--- src/rtl/blake_round_scheduler_if.sv ---
// Handshake and datapath-control bundle between the BLAKE-512 round scheduler and its neighbours.
// BLAKE_STALL_EN adds the stall input used to freeze the round sequence.
interface blake_round_scheduler_if;
  logic       blk_valid;
  logic       blk_last;
  logic       abort;
`ifdef BLAKE_STALL_EN
  logic       stall;
`endif
  logic       blk_ready;
  logic       load_state;
  logic       round_ing;
  logic       step_en;
  logic [3:0] round_idx;
  logic [3:0] sigma_row;
  logic       half;
  logic       finalize;
  logic       digest_valid;
  logic       busy;

`ifdef BLAKE_STALL_EN
  modport master (
    output blk_valid, blk_last, abort, stall,
    input  blk_ready, load_state, round_ing, step_en, round_idx, sigma_row,
           half, finalize, digest_valid, busy
  );
  modport slave (
    input  blk_valid, blk_last, abort, stall,
    output blk_ready, load_state, round_ing, step_en, round_idx, sigma_row,
           half, finalize, digest_valid, busy
  );
`else
  modport master (
    output blk_valid, blk_last, abort,
    input  blk_ready, load_state, round_ing, step_en, round_idx, sigma_row,
           half, finalize, digest_valid, busy
  );
  modport slave (
    input  blk_valid, blk_last, abort,
    output blk_ready, load_state, round_ing, step_en, round_idx, sigma_row,
           half, finalize, digest_valid, busy
  );
`endif
endinterface

--- src/rtl/blake_round_scheduler.sv ---
// Sequences one BLAKE-512 compression per accepted block: init, ROUNDS column/diagonal pairs, finalize.
// Optional `define BLAKE_STALL_EN adds a stall input that freezes the half-round sequence.
module blake_round_scheduler #(
  parameter int ROUNDS = 16
) (
  input logic                    clk,
  input logic                    rstb,
  blake_round_scheduler_if.slave bus
);

  typedef enum logic [1:0] {IDLE, INIT, ROUND, FINAL} state_t;

  localparam logic [3:0] LAST_ROUND = 4'(ROUNDS - 1);

  state_t     r_state;
  state_t     w_nextState;
  logic [3:0] r_roundIdx;
  logic [3:0] r_sigmaRow;
  logic       r_half;
  logic       r_last;

  logic       w_stall;
  logic       w_accept;
  logic       w_advance;
  logic       w_lastStep;
  logic       w_abortBusy;

  logic       w_blkReady;
  logic       w_loadState;
  logic       w_roundIng;
  logic       w_stepEn;
  logic       w_finalize;
  logic       w_digestValid;
  logic       w_busy;

`ifdef BLAKE_STALL_EN
  assign w_stall = bus.stall;
`else
  assign w_stall = 1'b0;
`endif

  assign w_accept    = (r_state == IDLE) && bus.blk_valid && !bus.abort;
  assign w_advance   = (r_state == ROUND) && !w_stall;
  assign w_lastStep  = r_half && (r_roundIdx == LAST_ROUND);
  assign w_abortBusy = bus.abort && (r_state != IDLE);

  always_ff @(posedge clk or negedge rstb) begin
    if (!rstb) begin
      r_state <= IDLE;
    end else begin
      r_state <= w_nextState;
    end
  end

  // abort outranks every transition, including a pending last step
  always_comb begin
    w_nextState = r_state;
    case (r_state)
      IDLE:    if (w_accept) w_nextState = INIT;
      INIT:    w_nextState = ROUND;
      ROUND:   if (w_advance && w_lastStep) w_nextState = FINAL;
      FINAL:   w_nextState = IDLE;
      default: w_nextState = IDLE;
    endcase
    if (w_abortBusy) begin
      w_nextState = IDLE;
    end
  end

  // Counters freeze on the final half-round so FINAL still shows round ROUNDS-1, half 1
  always_ff @(posedge clk or negedge rstb) begin
    if (!rstb) begin
      r_roundIdx <= 4'd0;
      r_sigmaRow <= 4'd0;
      r_half     <= 1'b0;
      r_last     <= 1'b0;
    end else if (w_abortBusy) begin
      r_roundIdx <= 4'd0;
      r_sigmaRow <= 4'd0;
      r_half     <= 1'b0;
      r_last     <= 1'b0;
    end else begin
      case (r_state)
        IDLE: begin
          if (w_accept) begin
            r_last <= bus.blk_last;
          end
        end
        INIT: begin
          r_roundIdx <= 4'd0;
          r_sigmaRow <= 4'd0;
          r_half     <= 1'b0;
        end
        ROUND: begin
          if (w_advance && !w_lastStep) begin
            r_half <= !r_half;
            if (r_half) begin
              r_roundIdx <= r_roundIdx + 4'd1;
              r_sigmaRow <= (r_sigmaRow == 4'd9) ? 4'd0 : r_sigmaRow + 4'd1;
            end
          end
        end
        default: begin
        end
      endcase
    end
  end

  // An abort arriving in FINAL suppresses that cycle's finalize and digest pulses
  always_comb begin
    w_blkReady    = (r_state == IDLE) && !bus.abort;
    w_loadState   = (r_state == INIT);
    w_roundIng    = (r_state == ROUND);
    w_stepEn      = (r_state == ROUND) && !w_stall;
    w_finalize    = (r_state == FINAL) && !bus.abort;
    w_digestValid = (r_state == FINAL) && !bus.abort && r_last;
    w_busy        = (r_state != IDLE);
  end

  assign bus.blk_ready    = w_blkReady;
  assign bus.load_state   = w_loadState;
  assign bus.round_ing    = w_roundIng;
  assign bus.step_en      = w_stepEn;
  assign bus.round_idx    = r_roundIdx;
  assign bus.sigma_row    = r_sigmaRow;
  assign bus.half         = r_half;
  assign bus.finalize     = w_finalize;
  assign bus.digest_valid = w_digestValid;
  assign bus.busy         = w_busy;

endmodule

--- src/flat_wrapper.sv ---
// flat-port wrapper written by rule: the top's interface ports become plain ports
module blake_round_scheduler_flat 
#(
  parameter int ROUNDS = 16
)
  (clk, rstb, bus_blk_valid, bus_blk_last, bus_abort, bus_blk_ready, bus_load_state, bus_round_ing, bus_step_en, bus_round_idx, bus_sigma_row, bus_half, bus_finalize, bus_digest_valid, bus_busy);
  blake_round_scheduler_if bus_i ();
  input logic clk;
  input logic rstb;
  input wire logic [$bits(bus_i.blk_valid)-1:0] bus_blk_valid;
  input wire logic [$bits(bus_i.blk_last)-1:0] bus_blk_last;
  input wire logic [$bits(bus_i.abort)-1:0] bus_abort;
  output wire logic [$bits(bus_i.blk_ready)-1:0] bus_blk_ready;
  output wire logic [$bits(bus_i.load_state)-1:0] bus_load_state;
  output wire logic [$bits(bus_i.round_ing)-1:0] bus_round_ing;
  output wire logic [$bits(bus_i.step_en)-1:0] bus_step_en;
  output wire logic [$bits(bus_i.round_idx)-1:0] bus_round_idx;
  output wire logic [$bits(bus_i.sigma_row)-1:0] bus_sigma_row;
  output wire logic [$bits(bus_i.half)-1:0] bus_half;
  output wire logic [$bits(bus_i.finalize)-1:0] bus_finalize;
  output wire logic [$bits(bus_i.digest_valid)-1:0] bus_digest_valid;
  output wire logic [$bits(bus_i.busy)-1:0] bus_busy;
  assign bus_i.blk_valid = bus_blk_valid;
  assign bus_i.blk_last = bus_blk_last;
  assign bus_i.abort = bus_abort;
  assign bus_blk_ready = bus_i.blk_ready;
  assign bus_load_state = bus_i.load_state;
  assign bus_round_ing = bus_i.round_ing;
  assign bus_step_en = bus_i.step_en;
  assign bus_round_idx = bus_i.round_idx;
  assign bus_sigma_row = bus_i.sigma_row;
  assign bus_half = bus_i.half;
  assign bus_finalize = bus_i.finalize;
  assign bus_digest_valid = bus_i.digest_valid;
  assign bus_busy = bus_i.busy;
  blake_round_scheduler #(.ROUNDS(ROUNDS)) u_core (.clk(clk), .rstb(rstb), .bus(bus_i));
endmodule
--- config.mk ---
export PLATFORM = asap7
export DESIGN_NAME = blake_round_scheduler_flat
export DESIGN_NICKNAME = d
export VERILOG_FILES = /design/src/rtl/blake_round_scheduler_if.sv /design/src/rtl/blake_round_scheduler.sv /design/src/flat_wrapper.sv
export SDC_FILE = /design/constraint.sdc
export NUM_CORES = 1
export LEC_CHECK = 0
export BUFFER_PORTS_ARGS = -buffer_cell BUFx4_ASAP7_75t_R
export CORE_ASPECT_RATIO = 2
export CORE_UTILIZATION = 25
export CORNER = WC
export CTS_BUF_LIST = BUFx4_ASAP7_75t_R BUFx8_ASAP7_75t_R
export DETAILED_ROUTE_END_ITERATION = 8
export GPL_TIMING_DRIVEN = 0
export PLACE_DENSITY = 0.43
export REMOVE_ABC_BUFFERS = 1
export SLEW_MARGIN = 10
export SYNTH_ARGS = -nofsm -noshare
export SYNTH_HDL_FRONTEND = slang
export SYNTH_SLANG_ARGS = --single-unit
--- constraint.sdc ---
# times in ps, capacitances in fF
create_clock -name clk -period 450 [get_ports clk]
set_clock_uncertainty 20 [all_clocks]
set_input_delay 22.5 -clock clk [delete_from_list [all_inputs] [get_ports clk]]
set_output_delay 22.5 -clock clk [all_outputs]
set_load 3 [all_outputs]
* Word level (Yosys, flattened, before mapping) *
Cells that the tools add are included.

operators by class
  $add $sub $neg = 2
  equality and inequality tests = 9
  multiplexer cells = 19
  reductions and logical operators = 21

operators by type and width
  operator             number
  $mux 4               7
  $pmux 4 s2           2
  $ne 3x1->1 const B   4
  $logic_and 1x1->1    9
  $add 4x1->4 const B  2
  $eq 4x4->1 const B   2
  $pmux 2 s4           1
  $mux 2               3
  $reduce_and 2->1     3
  $reduce_bool 2->1    3
  $mux 1               5
  $eq 2x2->1 const B   2
  $logic_not 1->1      3
  $reduce_and 3->1     1
  $reduce_bool 3->1    1
  $eq 2x1->1 const B   1
  $logic_not 2->1      1
  $pmux 1 s2           1

storage, ports and cells
  flip-flop bits (word level) = 12
  output and inout bits = 16
  word-level logic and storage cells = 56

* Logic depth before layout (Yosys ltp) *
Gate-level depths: netlist (run 1).

  depth in word-level cells = 7
  mapped depth = 5
  gate-level depth less buffers = 4

* Worst setup path after synthesis (run 1) *
OpenSTA, ideal clock, no wires.

  kind = reg2reg
  start = reg u_core.r_roundIdx[0] (netlist: u_core.bus.round_idx[0])
  end = reg u_core.r_roundIdx[2] (netlist: u_core.bus.round_idx[2])
  library setup time = 39.9 ps
  arrival time = 308.4 ps
  setup slack = 81.7 ps
  cell stages (with the launch flop) = 6
  path buffers = 1
  cells stage by stage = DFFASRHQNx1 -> BUFx6f -> OR4x1 -> AND4x2 -> OA33x2 -> OAI21x1

between the ends
  word-level cells in the longest chain between the ends = 6

RTL lines
  what                                                                 line                         text
  start, declared                                                      blake_round_scheduler.sv:17  logic [3:0] r_roundIdx;
  start signal, assigned                                               blake_round_scheduler.sv:98  r_roundIdx <= r_roundIdx + 4'd1;
  parallel branches: the longest is 6 deep, another holds $add 4x1->4  -

Parallel ways; which one is timed is not known. The select of a mux whose other input is x is not followed.
A chain may end at the register's enable or synchronous reset.

* Worst setup path in the final report (run 1) *
  start = reg u_core.r_state[1]
  end = out bus_digest_valid

between the ends
  word-level cells in the longest chain between the ends = 3

RTL lines
  what                             line                          text
  start, declared                  blake_round_scheduler.sv:15   state_t r_state;
  start signal, assigned           blake_round_scheduler.sv:51   r_state <= w_nextState;
  $eq 2x2->1                       blake_round_scheduler.sv:116  w_digestValid = (r_state == FINAL) && !bus.abort && r_last;
  $logic_and 1x1->1 (2 in series)  blake_round_scheduler.sv:116
  end, declared                    flat_wrapper.sv:21            output wire logic [$bits(bus_i.digest_valid)-1:0] bus_digest_valid;

No other way between the ends.

==> tab_implementation.tex, run 1 <==
\begin{tabular}{lr}
\hline
Metric & Value \\
\hline
\multicolumn{2}{l}{\textbf{CTS}} \\
\quad Number of buffers added by the clock tree synthesis step & 3 \\
\quad Master cell of the clock root buffer & BUFx4\_ASAP7\_75t\_R \\
\quad Total number of clock tree sinks & 12 \\
\quad Clock transition at the register clock pins on the worst setup and hold paths after CTS & 24 ps \\
\quad Buffer levels on the longest clock path & 2 \\
\quad Clock latency on the worst-skew pair & 69 ps \\
\quad Clock tree from TritonCTS & built \\
\quad CTS-repair resized insts & 0 \\
\quad H-tree depth & 1 \\
\multicolumn{2}{l}{\textbf{Routing}} \\
\quad Number of vias per cell after detailed routing & 5.01 \\
\quad Amount of wire on M3 after detailed routing & 157 um \\
\quad DR WL M4 & 17 um \\
\quad Iteration-0 DRC Markers & 26 \\
\quad Remaining DRCs & 0 \\
\quad M2 Wirelength & 85 um \\
\quad Highest metal layer used by the detailed router & M5 \\
\quad Total number of vias & 1001 \\
\quad Number of detailed-route iterations in the first pass & 3 \\
\quad Antenna-violating nets left & 0 \\
\quad Routed Wire Length & 274 um \\
\quad Average wire per standard cell & 1.37 um \\
\multicolumn{2}{l}{\textbf{Final layout}} \\
\quad Count of fill cells added during filler insertion & 261 \\
\quad Fraction of layout instances using a drive strength above 1 & 40.6\% \\
\quad Most frequent cells in the layout & BUFx4\_ASAP7\_75t\_R, INVx1\_ASAP7\_75t\_R, DFFASRHQNx1\_ASAP7\_75t\_R, TIEHIx1\_ASAP7\_75t\_R, BUFx2\_ASAP7\_75t\_R \\
\quad Antenna cell count & 0 \\
\quad Fin cells & 200 \\
\quad Final net count & 135 \\
\quad Commonest non-fill, non-tap cell in the layout & BUFx4\_ASAP7\_75t\_R \\
\quad Layout overhead on the synthesized area & 42.0\% \\
\multicolumn{2}{l}{\textbf{Synthesis}} \\
\quad Number of different library cells in the post-synthesis netlist & 29 \\
\quad Fraction of post-synthesis cell area in the top cell type by area & 37.2\% \\
\quad Biggest area consumer among synthesized cells & DFFASRHQNx1\_ASAP7\_75t\_R \\
\quad Flip-flop and latch count after synthesis & 12 \\
\quad Ranking of synthesized cells by area & DFFASRHQNx1\_ASAP7\_75t\_R, INVx1\_ASAP7\_75t\_R, OA33x2\_ASAP7\_75t\_R, OAI21x1\_ASAP7\_75t\_R, NAND2x1\_ASAP7\_75t\_R \\
\quad Share of the yosys chip area belonging to registers & 37.2\% \\
\quad Gate Count Post-Synth & 91 \\
\quad Syn avg cell area & 0.134 um2 \\
\quad Synth Warn \# & 1 \\
\quad Netlist area before placement & 12.2 um2 \\
\multicolumn{2}{l}{\textbf{Min path}} \\
\quad Type of the most critical hold path & in2async \\
\multicolumn{2}{l}{\textbf{Floorplan}} \\
\quad Count of pins on the block boundary & 21 \\
\quad Die outline height & 11.9 um \\
\quad Initial Utilization & 25.6\% \\
\quad Placeable core region & 47.8 um2 \\
\quad Chip Width & 6.95 um \\
\quad Row count & 36 \\
\quad Full die area & 82.6 um2 \\
\multicolumn{2}{l}{\textbf{Critical path}} \\
\quad Data required time at the worst endpoint & 408 ps \\
\quad Worst-path fanout max & 9 \\
\quad Setup CP Type & reg2out \\
\quad Kind of end point of the critical path & output port \\
\quad WP data arrival & 364 ps \\
\quad Critical Path Source Type & flop \\
\multicolumn{2}{l}{\textbf{Power}} \\
\quad Largest voltage drop on the vdd net & 0.00122 V \\
\quad Combinational power share & 35.8\% \\
\quad Share of total power consumed by net switching & 36.2\% \\
\quad Power density cells & 3290 nW/um2 \\
\quad Clock group share of total power & 30.3\% \\
\quad Static leakage & 0.207 uW \\
\quad Sequential share of power & 33.9\% \\
\quad Cell internal pwr & 36.3 uW \\
\quad Switching power total & 20.7 uW \\
\multicolumn{2}{l}{\textbf{Placed design}} \\
\quad Number of input and output port buffers inserted & 20 \\
\quad Number of instances in the placed design & 188 \\
\quad Worst-case setup slack after placement & 37.8 ps \\
\quad DP Wirelength & 211 um \\
\quad RD Place Congestion & 0.499 \\
\multicolumn{2}{l}{\textbf{STA}} \\
\quad Final setup violation count & 0 \\
\quad Ratio of final minimum period to clock period & 90.4\% \\
\quad Final number of hold-violating endpoints & 0 \\
\quad Setup repair after global routing missed its margin & false \\
\quad Measured slew at the worst slew-check pin & 97.6 ps \\
\quad Count of pins over their slew limit & 0 \\
\quad Setup tns final & 0 ps \\
\quad Worst setup margin & 43.0 ps \\
\quad Post-layout min period & 407 ps \\
\quad Fmax & 2460 MHz \\
\quad Remaining max-slew budget at the tightest pin & 69.5\% \\
\multicolumn{2}{l}{\textbf{Global routing}} \\
\quad Number of global-route vias before repair & 978 \\
\quad First-pass GRT wire length & 447 um \\
\quad GRT Overall Usage & 4.34\% \\
\quad Pin count of the biggest net entering global routing & 13 \\
\quad Congestion Overflow GR & 0 \\
\multicolumn{2}{l}{\textbf{Outcome}} \\
\quad Run status & finished, final reports clean \\
\multicolumn{2}{l}{\textbf{Job}} \\
\quad Max\_cap viols & 0 \\
\hline
\end{tabular}
state kept, by name (all words and copies together) (netlist names):
| name | cells |
|---|---|
| u_core.bus.round_idx | 4 |
| u_core.bus.sigma_row | 4 |
| u_core.r_state | 2 |
| u_core.bus.half | 1 |
| u_core.r_last | 1 |
final cells by class:
| type | instances | area, um2 | area share (%) |
|---|---|---|---|
| Timing Repair Buffer | 29 | 2.77 | 16.0 |
| Sequential cell | 12 | 4.55 | 26.2 |
| Multi-Input combinational cell | 55 | 6.37 | 36.7 |
| Clock buffer | 3 | 0.306 | 1.76 |
| Tie cell | 12 | 0.525 | 3.02 |
| Inverter | 17 | 0.744 | 4.28 |
| Tap cell | 72 | 2.10 | 12.1 |
timing repair:
| item | in CTS | in global routing |
|---|---|---|
| setup endpoints to repair | 2 | 2 |
| setup buffers | 1 | 2 |
| cloned | 0 | 0 |
| pin swaps | 0 | 0 |
| hold buffers | 6 | 0 |
| endpoints found under the hold margin | 14 | 0 |
metrics by stage:
step | hold WS (ps) | area, um2 | util [%] | total power, uW
2_1_floorplan | -25.7 | 12.2 | - | 32.5
3_3_place_gp | 13.4 | 16.3 | 34.2 | 39.1
3_5_place_dp | 13.6 | 16.3 | 34.2 | 39.1
4_1_cts | 13.1 | 17.1 | 35.9 | 57.6
5_1_grt | 14.9 | 17.4 | 36.4 | 60.2
6_report | 12.4 | 17.4 | 36.4 | 57.2
critical path: stages, from the launching register on:
cell                     delay (ps)
DFFASRHQNx1_ASAP7_75t_R          98
BUFx2_ASAP7_75t_R                56
OR3x1_ASAP7_75t_R                54
OR2x2_ASAP7_75t_R                37
INVx1_ASAP7_75t_R                13
BUFx4_ASAP7_75t_R                37
cell usage after synthesis, drive strengths merged:
| cell type | n |
|---|---|
| AO211 | 1 |
| AND3 | 4 |
| DFFASRHQN | 12 |
| AOI211 | 1 |
| NAND2 | 6 |
| BUF | 6 |
| OR5 | 1 |
| OR2 | 1 |
| OAI22 | 1 |
| AND2 | 4 |
| TIEHI | 1 |
| OR4 | 1 |
| AND5 | 1 |
| NAND3 | 2 |
| OA21 | 3 |
| INV | 17 |
| AO31 | 1 |
| AO33 | 1 |
| AND4 | 2 |
| NOR2 | 4 |
| OAI21 | 6 |
| AO21 | 4 |
| AOI21 | 2 |
| OA211 | 2 |
| OR3 | 2 |
| OA33 | 5 |
kinds of logic after synthesis:
| family | synth area share (%) |
|---|---|
| AOI/OAI and AO/OA | 28.5 |
| buffers and inverters | 10.4 |
| DFF | 37.2 |
| other | 0.358 |
| and+or+nand+nor | 23.6 |
path summary, 6_finish.rpt:
check,startpoint,endpoint,slack [ps],cells after the start
min in group clk,bus_abort,u_core.bus.half$_DFFE_PN0P_,19,4
worst max-delay path,u_core.r_state[1]$_DFFE_PN0P_,bus_digest_valid,43,5
worst min register to register,u_core.bus.round_idx[3]$_DFFE_PN0P_,u_core.bus.round_idx[3]$_DFFE_PN0P_,73,1
worst min-delay path,rstb,u_core.bus.round_idx[3]$_DFFE_PN0P_,12,4
worst max register to register,u_core.bus.round_idx[0]$_DFFE_PN0P_,u_core.bus.round_idx[2]$_DFFE_PN0P_,59,4
max in group asynchronous,rstb,u_core.bus.sigma_row[3]$_DFFE_PN0P_,371,4
power by group through the flow:
stage / logic (uW) / registers, uW / clock network (uW)
after CTS: 19.7 / 19.9 / 18.0
after detailed placement: 18.5 / 20.6 / 0
final: 20.5 / 19.4 / 17.3
after global placement: 18.5 / 20.6 / 0
after global routing: 21.7 / 19.5 / 19.0
after floorplan: 12.4 / 20.1 / 0
layer usage:
metal / GRT usage (%) / vias up
M5: 2.37 / 0
M6: 0 / 0
M2: 7.63 / 550
M7: 0 / -
M3: 9.83 / 52
M1: - / 382
M4: 1.19 / 17
(Power assumes the default switching activity.)
==> inputs of run 2 (changes only) <==
Settings changed: CORE_ASPECT_RATIO 2 to not set, CORE_UTILIZATION 25 to 55, PLACE_DENSITY 0.43 to 0.79.
==> run 2 against run 1 <==
The flow now finishes with violations (negative hold slack). First-iteration DRC count up 81%. Design area decreased by 7.1%. Die area is 45% lower. Maximum frequency shrank 6.0%. Non-clock buffer count decreased by 3. Power grew 10%. Register-to-register slack worse by 6 ps. Final cell count down 20%. Clock-buffer cell count up 1. Combinational power fell by 6%. Flip-flop and latch count did not move.
==> tab_implementation.tex, run 2 (synthesis gave the netlist of run 1 again) <==
\begin{tabular}{lr}
\hline
Metric & Value \\
\hline
\multicolumn{2}{l}{\textbf{Floorplan}} \\
\quad Count of pins on the block boundary & 21 \\
\quad Placeable core region & 21.3 um2 \\
\quad Initial Utilization & 57.4\% \\
\quad Full die area & 45.1 um2 \\
\quad Chip Width & 6.72 um \\
\quad Row count & 17 \\
\quad Die outline height & 6.72 um \\
\multicolumn{2}{l}{\textbf{STA}} \\
\quad Remaining max-slew budget at the tightest pin & 50.0\% \\
\quad Ratio of final minimum period to clock period & 96.2\% \\
\quad Final number of hold-violating endpoints & 1 \\
\quad Setup repair after global routing missed its margin & false \\
\quad Measured slew at the worst slew-check pin & 160 ps \\
\quad Setup tns final & 0 ps \\
\quad Final setup violation count & 0 \\
\quad Post-layout min period & 433 ps \\
\quad Fmax & 2310 MHz \\
\quad Count of pins over their slew limit & 0 \\
\quad Hold WS & -0.144 ps \\
\multicolumn{2}{l}{\textbf{Critical path}} \\
\quad Kind of end point of the critical path & output port \\
\quad Setup CP Type & reg2out \\
\quad Data required time at the worst endpoint & 408 ps \\
\quad Worst-path fanout max & 12 \\
\quad Startpoint of the worst-slack reg-to-reg timing path & u\_core.r\_state[0]\$\_DFFE\_PN0P\_ \\
\quad WP data arrival & 390 ps \\
\quad Critical path launch point & u\_core.r\_state[0]\$\_DFFE\_PN0P\_ \\
\quad Critical Path Source Type & flop \\
\multicolumn{2}{l}{\textbf{Routing}} \\
\quad M2 Wirelength & 83 um \\
\quad Routed Wire Length & 236 um \\
\quad Iteration-0 DRC Markers & 47 \\
\quad Number of vias per cell after detailed routing & 6.05 \\
\quad Remaining DRCs & 0 \\
\quad Antenna-violating nets left & 0 \\
\quad Number of detailed-route iterations in the first pass & 3 \\
\quad DR WL M4 & 19 um \\
\quad Total number of vias & 968 \\
\quad Amount of wire on M3 after detailed routing & 118 um \\
\quad Average wire per standard cell & 1.48 um \\
\multicolumn{2}{l}{\textbf{CTS}} \\
\quad Buffer levels on the longest clock path & 2 \\
\quad Clock tree from TritonCTS & built \\
\quad Total number of clock tree sinks & 12 \\
\quad Number of buffers added by the clock tree synthesis step & 3 \\
\quad H-tree depth & 1 \\
\quad Clock transition at the register clock pins on the worst setup and hold paths after CTS & 25 ps \\
\quad Clock latency on the worst-skew pair & 70 ps \\
\quad Master cell of the clock root buffer & BUFx4\_ASAP7\_75t\_R \\
\quad CTS-repair resized insts & 0 \\
\multicolumn{2}{l}{\textbf{Outcome}} \\
\quad Run status & finished with violations \\
\quad Failing checks & negative hold slack \\
\multicolumn{2}{l}{\textbf{Power}} \\
\quad Power density cells & 3900 nW/um2 \\
\quad Switching power total & 21.2 uW \\
\quad Cell internal pwr & 41.6 uW \\
\quad Largest voltage drop on the vdd net & 0.00188 V \\
\quad Clock group share of total power & 37.7\% \\
\quad Combinational power share & 30.7\% \\
\quad Share of total power consumed by net switching & 33.6\% \\
\quad Static leakage & 0.205 uW \\
\quad Sequential share of power & 31.6\% \\
\multicolumn{2}{l}{\textbf{Min path}} \\
\quad Type of the most critical hold path & in2reg \\
\quad Critical hold path startpoint & bus\_blk\_valid \\
\multicolumn{2}{l}{\textbf{Final layout}} \\
\quad Most frequent cells in the layout & BUFx4\_ASAP7\_75t\_R, INVx1\_ASAP7\_75t\_R, DFFASRHQNx1\_ASAP7\_75t\_R, TIEHIx1\_ASAP7\_75t\_R \\
\quad Fraction of layout instances using a drive strength above 1 & 39.7\% \\
\quad Commonest non-fill, non-tap cell in the layout & BUFx4\_ASAP7\_75t\_R \\
\quad Final net count & 132 \\
\quad Antenna cell count & 0 \\
\quad Count of fill cells added during filler insertion & 116 \\
\quad Layout overhead on the synthesized area & 31.9\% \\
\multicolumn{2}{l}{\textbf{Global routing}} \\
\quad Number of global-route vias before repair & 917 \\
\quad Congestion Overflow GR & 0 \\
\quad First-pass GRT wire length & 386 um \\
\quad Pin count of the biggest net entering global routing & 13 \\
\quad GRT Overall Usage & 6.79\% \\
\multicolumn{2}{l}{\textbf{Placed design}} \\
\quad Number of input and output port buffers inserted & 20 \\
\quad RD Place Congestion & 0.512 \\
\quad DP Wirelength & 180 um \\
\multicolumn{2}{l}{\textbf{Job}} \\
\quad Max\_cap viols & 0 \\
\hline
\end{tabular}
## run 2: cell types whose count changed in the layout (fill, tap and decap cells not counted)
cell	before	now
BUFx2_ASAP7_75t_R	8	6
BUFx6f_ASAP7_75t_R	1	0
BUFx8_ASAP7_75t_R	0	1
## run 2: what timing repair did
action	4_1_cts	5_1_grt
setup endpoints to repair	2	0
hold endpoints to repair	16	0
setup buffers	1	0
hold buffers	5	0
## run 2: layout make-up
cell class                      count  area, um2  share of cell area, %
Multi-Input combinational cell     55       6.37                   39.5
Sequential cell                    12       4.55                   28.2
Timing Repair Buffer               26       2.48                   15.4
Tap cell                           34      0.991                   6.14
Inverter                           17      0.744                   4.61
Tie cell                           12      0.525                   3.25
Clock buffer                        4      0.481                   2.98
## run 2: metal layers
metal | part of all wire, % | track usage [%] | vias to the layer above
M7 | 0 | 0 | -
M6 | 0 | 0 | 0
M5 | 6.4 | 3.38 | 0
M4 | 8.1 | 1.65 | 14
M3 | 50 | 14.1 | 57
M2 | 35 | 14.0 | 520
M1 | - | - | 377
## run 2: path summary, 6_finish.rpt
check | to | slack, ps | cells after the start
worst max register to register | u_core.bus.sigma_row[3]$_DFFE_PN0P_ | 53 | 4
worst max-delay path | bus_step_en | 17 | 3
worst min-delay path | u_core.r_state[0]$_DFFE_PN0P_ | -0.1 | 3
max in group asynchronous | u_core.bus.round_idx[0]$_DFFE_PN0P_ | 373 | 4
worst min register to register | u_core.bus.round_idx[3]$_DFFE_PN0P_ | 72 | 1
min in group asynchronous | u_core.bus.half$_DFFE_PN0P_ | 11 | 4
## run 2: power groups by stage
stage | clock network [uW] | registers [uW] | logic [uW]
after global placement | 0 | 20.5 | 18.0
after global routing | 24.3 | 20.1 | 20.2
after detailed placement | 0 | 20.6 | 18.3
after CTS | 23.6 | 19.9 | 19.4
final | 23.8 | 19.9 | 19.3
after floorplan | 0 | 20.1 | 12.4
## run 2: metrics by stage
stage	total power (uW)	cell area [um2]	worst slack, ps	instances	util (%)
2_1_floorplan	32.5	12.2	51.9	96	-
3_3_place_gp	38.6	15.2	44.0	150	71.4
3_5_place_dp	38.9	15.2	37.5	150	71.4
4_1_cts	62.9	16.1	21.7	160	75.7
5_1_grt	64.6	16.1	6.99	160	75.7
6_report	63.0	16.1	17.3	160	75.7
## run 2: critical path: stages (launching register included)
cell and delay (ps):
DFFASRHQNx1_ASAP7_75t_R 152, NAND2x1_ASAP7_75t_R 77, INVx1_ASAP7_75t_R 37, BUFx4_ASAP7_75t_R 53
==> inputs of run 3 (changes only) <==
--- a/config.mk
+++ b/config.mk
@@ -8,2 +8,3 @@
 export BUFFER_PORTS_ARGS = -buffer_cell BUFx4_ASAP7_75t_R
+export CAP_MARGIN = 25
 export CORE_UTILIZATION = 55
==> constraint.sdc (replaced) <==
# times in ps, capacitances in fF
create_clock -name clk -period 450 [get_ports clk]
set_clock_uncertainty 20 [all_clocks]
set_input_delay 45 -clock clk [delete_from_list [all_inputs] [get_ports clk]]
set_output_delay 45 -clock clk [all_outputs]
set_load 3 [all_outputs]
==> run 3 against run 2 <==
The run now ends clean. Sequential share of layout area fell by 0.13 points. Design area grew 0.45%. Final cell count did not move. First-iteration DRC count rose by 19%. Register-to-register slack better by 7 ps. Clock power is essentially flat. Setup slack improved by 5.3 ps. Sequential power fell by 3%. Combinational power up 4%. Power increased by 0.46%. Wire length increased by 1.3%. Critical endpoint is now bus_digest_valid.
==> tab_implementation.tex, run 3 (synthesis gave the netlist of run 1 again) <==
\begin{tabular}{lr}
\hline
Metric & Value \\
\hline
\multicolumn{2}{l}{\textbf{Job}} \\
\quad Max\_cap viols & 0 \\
\multicolumn{2}{l}{\textbf{CTS}} \\
\quad Buffer levels on the longest clock path & 2 \\
\quad H-tree depth & 1 \\
\quad Master cell of the clock root buffer & BUFx4\_ASAP7\_75t\_R \\
\quad Number of buffers added by the clock tree synthesis step & 3 \\
\quad CTS-repair resized insts & 0 \\
\quad Clock latency on the worst-skew pair & 70 ps \\
\quad Total number of clock tree sinks & 12 \\
\quad Clock transition at the register clock pins on the worst setup and hold paths after CTS & 27 ps \\
\quad Clock tree from TritonCTS & built \\
\multicolumn{2}{l}{\textbf{Routing}} \\
\quad Number of vias per cell after detailed routing & 6.08 \\
\quad Remaining DRCs & 0 \\
\quad Total number of vias & 973 \\
\quad Number of detailed-route iterations in the first pass & 3 \\
\quad Iteration-0 DRC Markers & 56 \\
\quad Routed Wire Length & 239 um \\
\quad Average wire per standard cell & 1.49 um \\
\quad Antenna-violating nets left & 0 \\
\quad DR WL M4 & 19 um \\
\quad Amount of wire on M3 after detailed routing & 123 um \\
\quad M2 Wirelength & 81 um \\
\multicolumn{2}{l}{\textbf{Critical path}} \\
\quad Worst-path fanout max & 9 \\
\quad WP data arrival & 362 ps \\
\quad Setup CP Type & reg2out \\
\quad Kind of end point of the critical path & output port \\
\quad Critical Path Source Type & flop \\
\quad Data required time at the worst endpoint & 385 ps \\
\multicolumn{2}{l}{\textbf{Floorplan}} \\
\quad Full die area & 45.1 um2 \\
\quad Die outline height & 6.72 um \\
\quad Chip Width & 6.72 um \\
\quad Initial Utilization & 57.4\% \\
\quad Row count & 17 \\
\quad Count of pins on the block boundary & 21 \\
\quad Placeable core region & 21.3 um2 \\
\multicolumn{2}{l}{\textbf{Global routing}} \\
\quad Pin count of the biggest net entering global routing & 13 \\
\quad Number of global-route vias before repair & 929 \\
\quad Congestion Overflow GR & 0 \\
\quad First-pass GRT wire length & 389 um \\
\quad GRT Overall Usage & 6.86\% \\
\multicolumn{2}{l}{\textbf{Placed design}} \\
\quad Number of instances in the placed design & 150 \\
\quad DP Wirelength & 180 um \\
\quad RD Place Congestion & 0.512 \\
\quad Cell area after placement & 15.2 um2 \\
\quad Number of input and output port buffers inserted & 20 \\
\multicolumn{2}{l}{\textbf{STA}} \\
\quad Setup repair after global routing missed its margin & false \\
\quad Fmax & 2340 MHz \\
\quad Final number of hold-violating endpoints & 0 \\
\quad Remaining max-slew budget at the tightest pin & 69.0\% \\
\quad Setup tns final & 0 ps \\
\quad Final setup violation count & 0 \\
\quad Count of pins over their slew limit & 0 \\
\quad Measured slew at the worst slew-check pin & 99.1 ps \\
\quad Post-layout min period & 427 ps \\
\quad Ratio of final minimum period to clock period & 95.0\% \\
\multicolumn{2}{l}{\textbf{Final layout}} \\
\quad Final instance area & 16.2 um2 \\
\quad Antenna cell count & 0 \\
\quad Commonest non-fill, non-tap cell in the layout & BUFx4\_ASAP7\_75t\_R \\
\quad Final net count & 132 \\
\quad Fraction of layout instances using a drive strength above 1 & 39.7\% \\
\quad Layout overhead on the synthesized area & 32.5\% \\
\quad Most frequent cells in the layout & BUFx4\_ASAP7\_75t\_R, INVx1\_ASAP7\_75t\_R, DFFASRHQNx1\_ASAP7\_75t\_R, TIEHIx1\_ASAP7\_75t\_R \\
\quad Fin cells & 160 \\
\multicolumn{2}{l}{\textbf{Outcome}} \\
\quad Run status & finished, final reports clean \\
\multicolumn{2}{l}{\textbf{Min path}} \\
\quad Type of the most critical hold path & in2async \\
\multicolumn{2}{l}{\textbf{Power}} \\
\quad Static leakage & 0.207 uW \\
\quad Largest voltage drop on the vdd net & 0.00181 V \\
\quad Power density cells & 3900 nW/um2 \\
\hline
\end{tabular}
## run 3: what timing repair did
action | 4_1_cts | 5_1_grt
setup buffers | 3 | 0
hold endpoints to repair | 13 | 0
hold buffers | 3 | 0
endpoints found under the setup margin | 2 | 0
## run 3: through the flow
step           setup WS [ps]  total power, uW  utilization, %  hold slack, ps
6_report                22.6             63.2            76.1            10.1
5_1_grt                 11.8             64.9            76.1            11.6
2_1_floorplan           51.9             32.5               -           -3.25
3_3_place_gp            44.0             38.6            71.4            33.9
4_1_cts                 21.6             63.2            76.1            12.0
3_5_place_dp            37.5             38.9            71.4            34.3
## run 3: final cells by class
type	count	area (um2)
tap	34	0.991
timing repair buffer	26	2.55
inverter	17	0.744
fill	116	5.10
tie	12	0.525
clock buffer	4	0.481
multi-input combinational	55	6.37
sequential	12	4.55
## run 3: power by group
| part | switching [uW] | total (uW) | internal [uW] | leakage [uW] |
|---|---|---|---|---|
| Sequential | 1.98 | 19.4 | 17.4 | 0.0226 |
| Clock | 8.59 | 23.8 | 15.2 | 0.00825 |
| Combinational | 10.7 | 20.1 | 9.22 | 0.176 |
## run 3: worst paths after layout
path | from | endpoint | slack, ps | cells after the start
max in group asynchronous | rstb | u_core.bus.round_idx[0]$_DFFE_PN0P_ | 374 | 3
min in group clk | bus_abort | u_core.bus.half$_DFFE_PN0P_ | 13 | 3
worst min register to register | u_core.bus.round_idx[3]$_DFFE_PN0P_ | u_core.bus.round_idx[3]$_DFFE_PN0P_ | 71 | 1
worst min-delay path | rstb | u_core.bus.half$_DFFE_PN0P_ | 10 | 3
worst max-delay path | u_core.r_state[1]$_DFFE_PN0P_ | bus_digest_valid | 23 | 5
worst max register to register | u_core.bus.round_idx[0]$_DFFE_PN0P_ | u_core.bus.round_idx[2]$_DFFE_PN0P_ | 60 | 4
## run 3: per-layer routing
| layer | GRT usage, % | share of wire, % |
|---|---|---|
| M3 | 14.7 | 51 |
| M5 | 3.38 | 5.9 |
| M2 | 13.5 | 34 |
| M7 | 0 | 0 |
| M4 | 1.85 | 7.9 |
| M6 | 0 | 0 |
## run 3: worst max-delay path: stages, from the launching register on
cell and delay (ps):
DFFASRHQNx1_ASAP7_75t_R 98, BUFx2_ASAP7_75t_R 55, OR3x1_ASAP7_75t_R 53, OR2x2_ASAP7_75t_R 37
INVx1_ASAP7_75t_R 12, BUFx4_ASAP7_75t_R 37
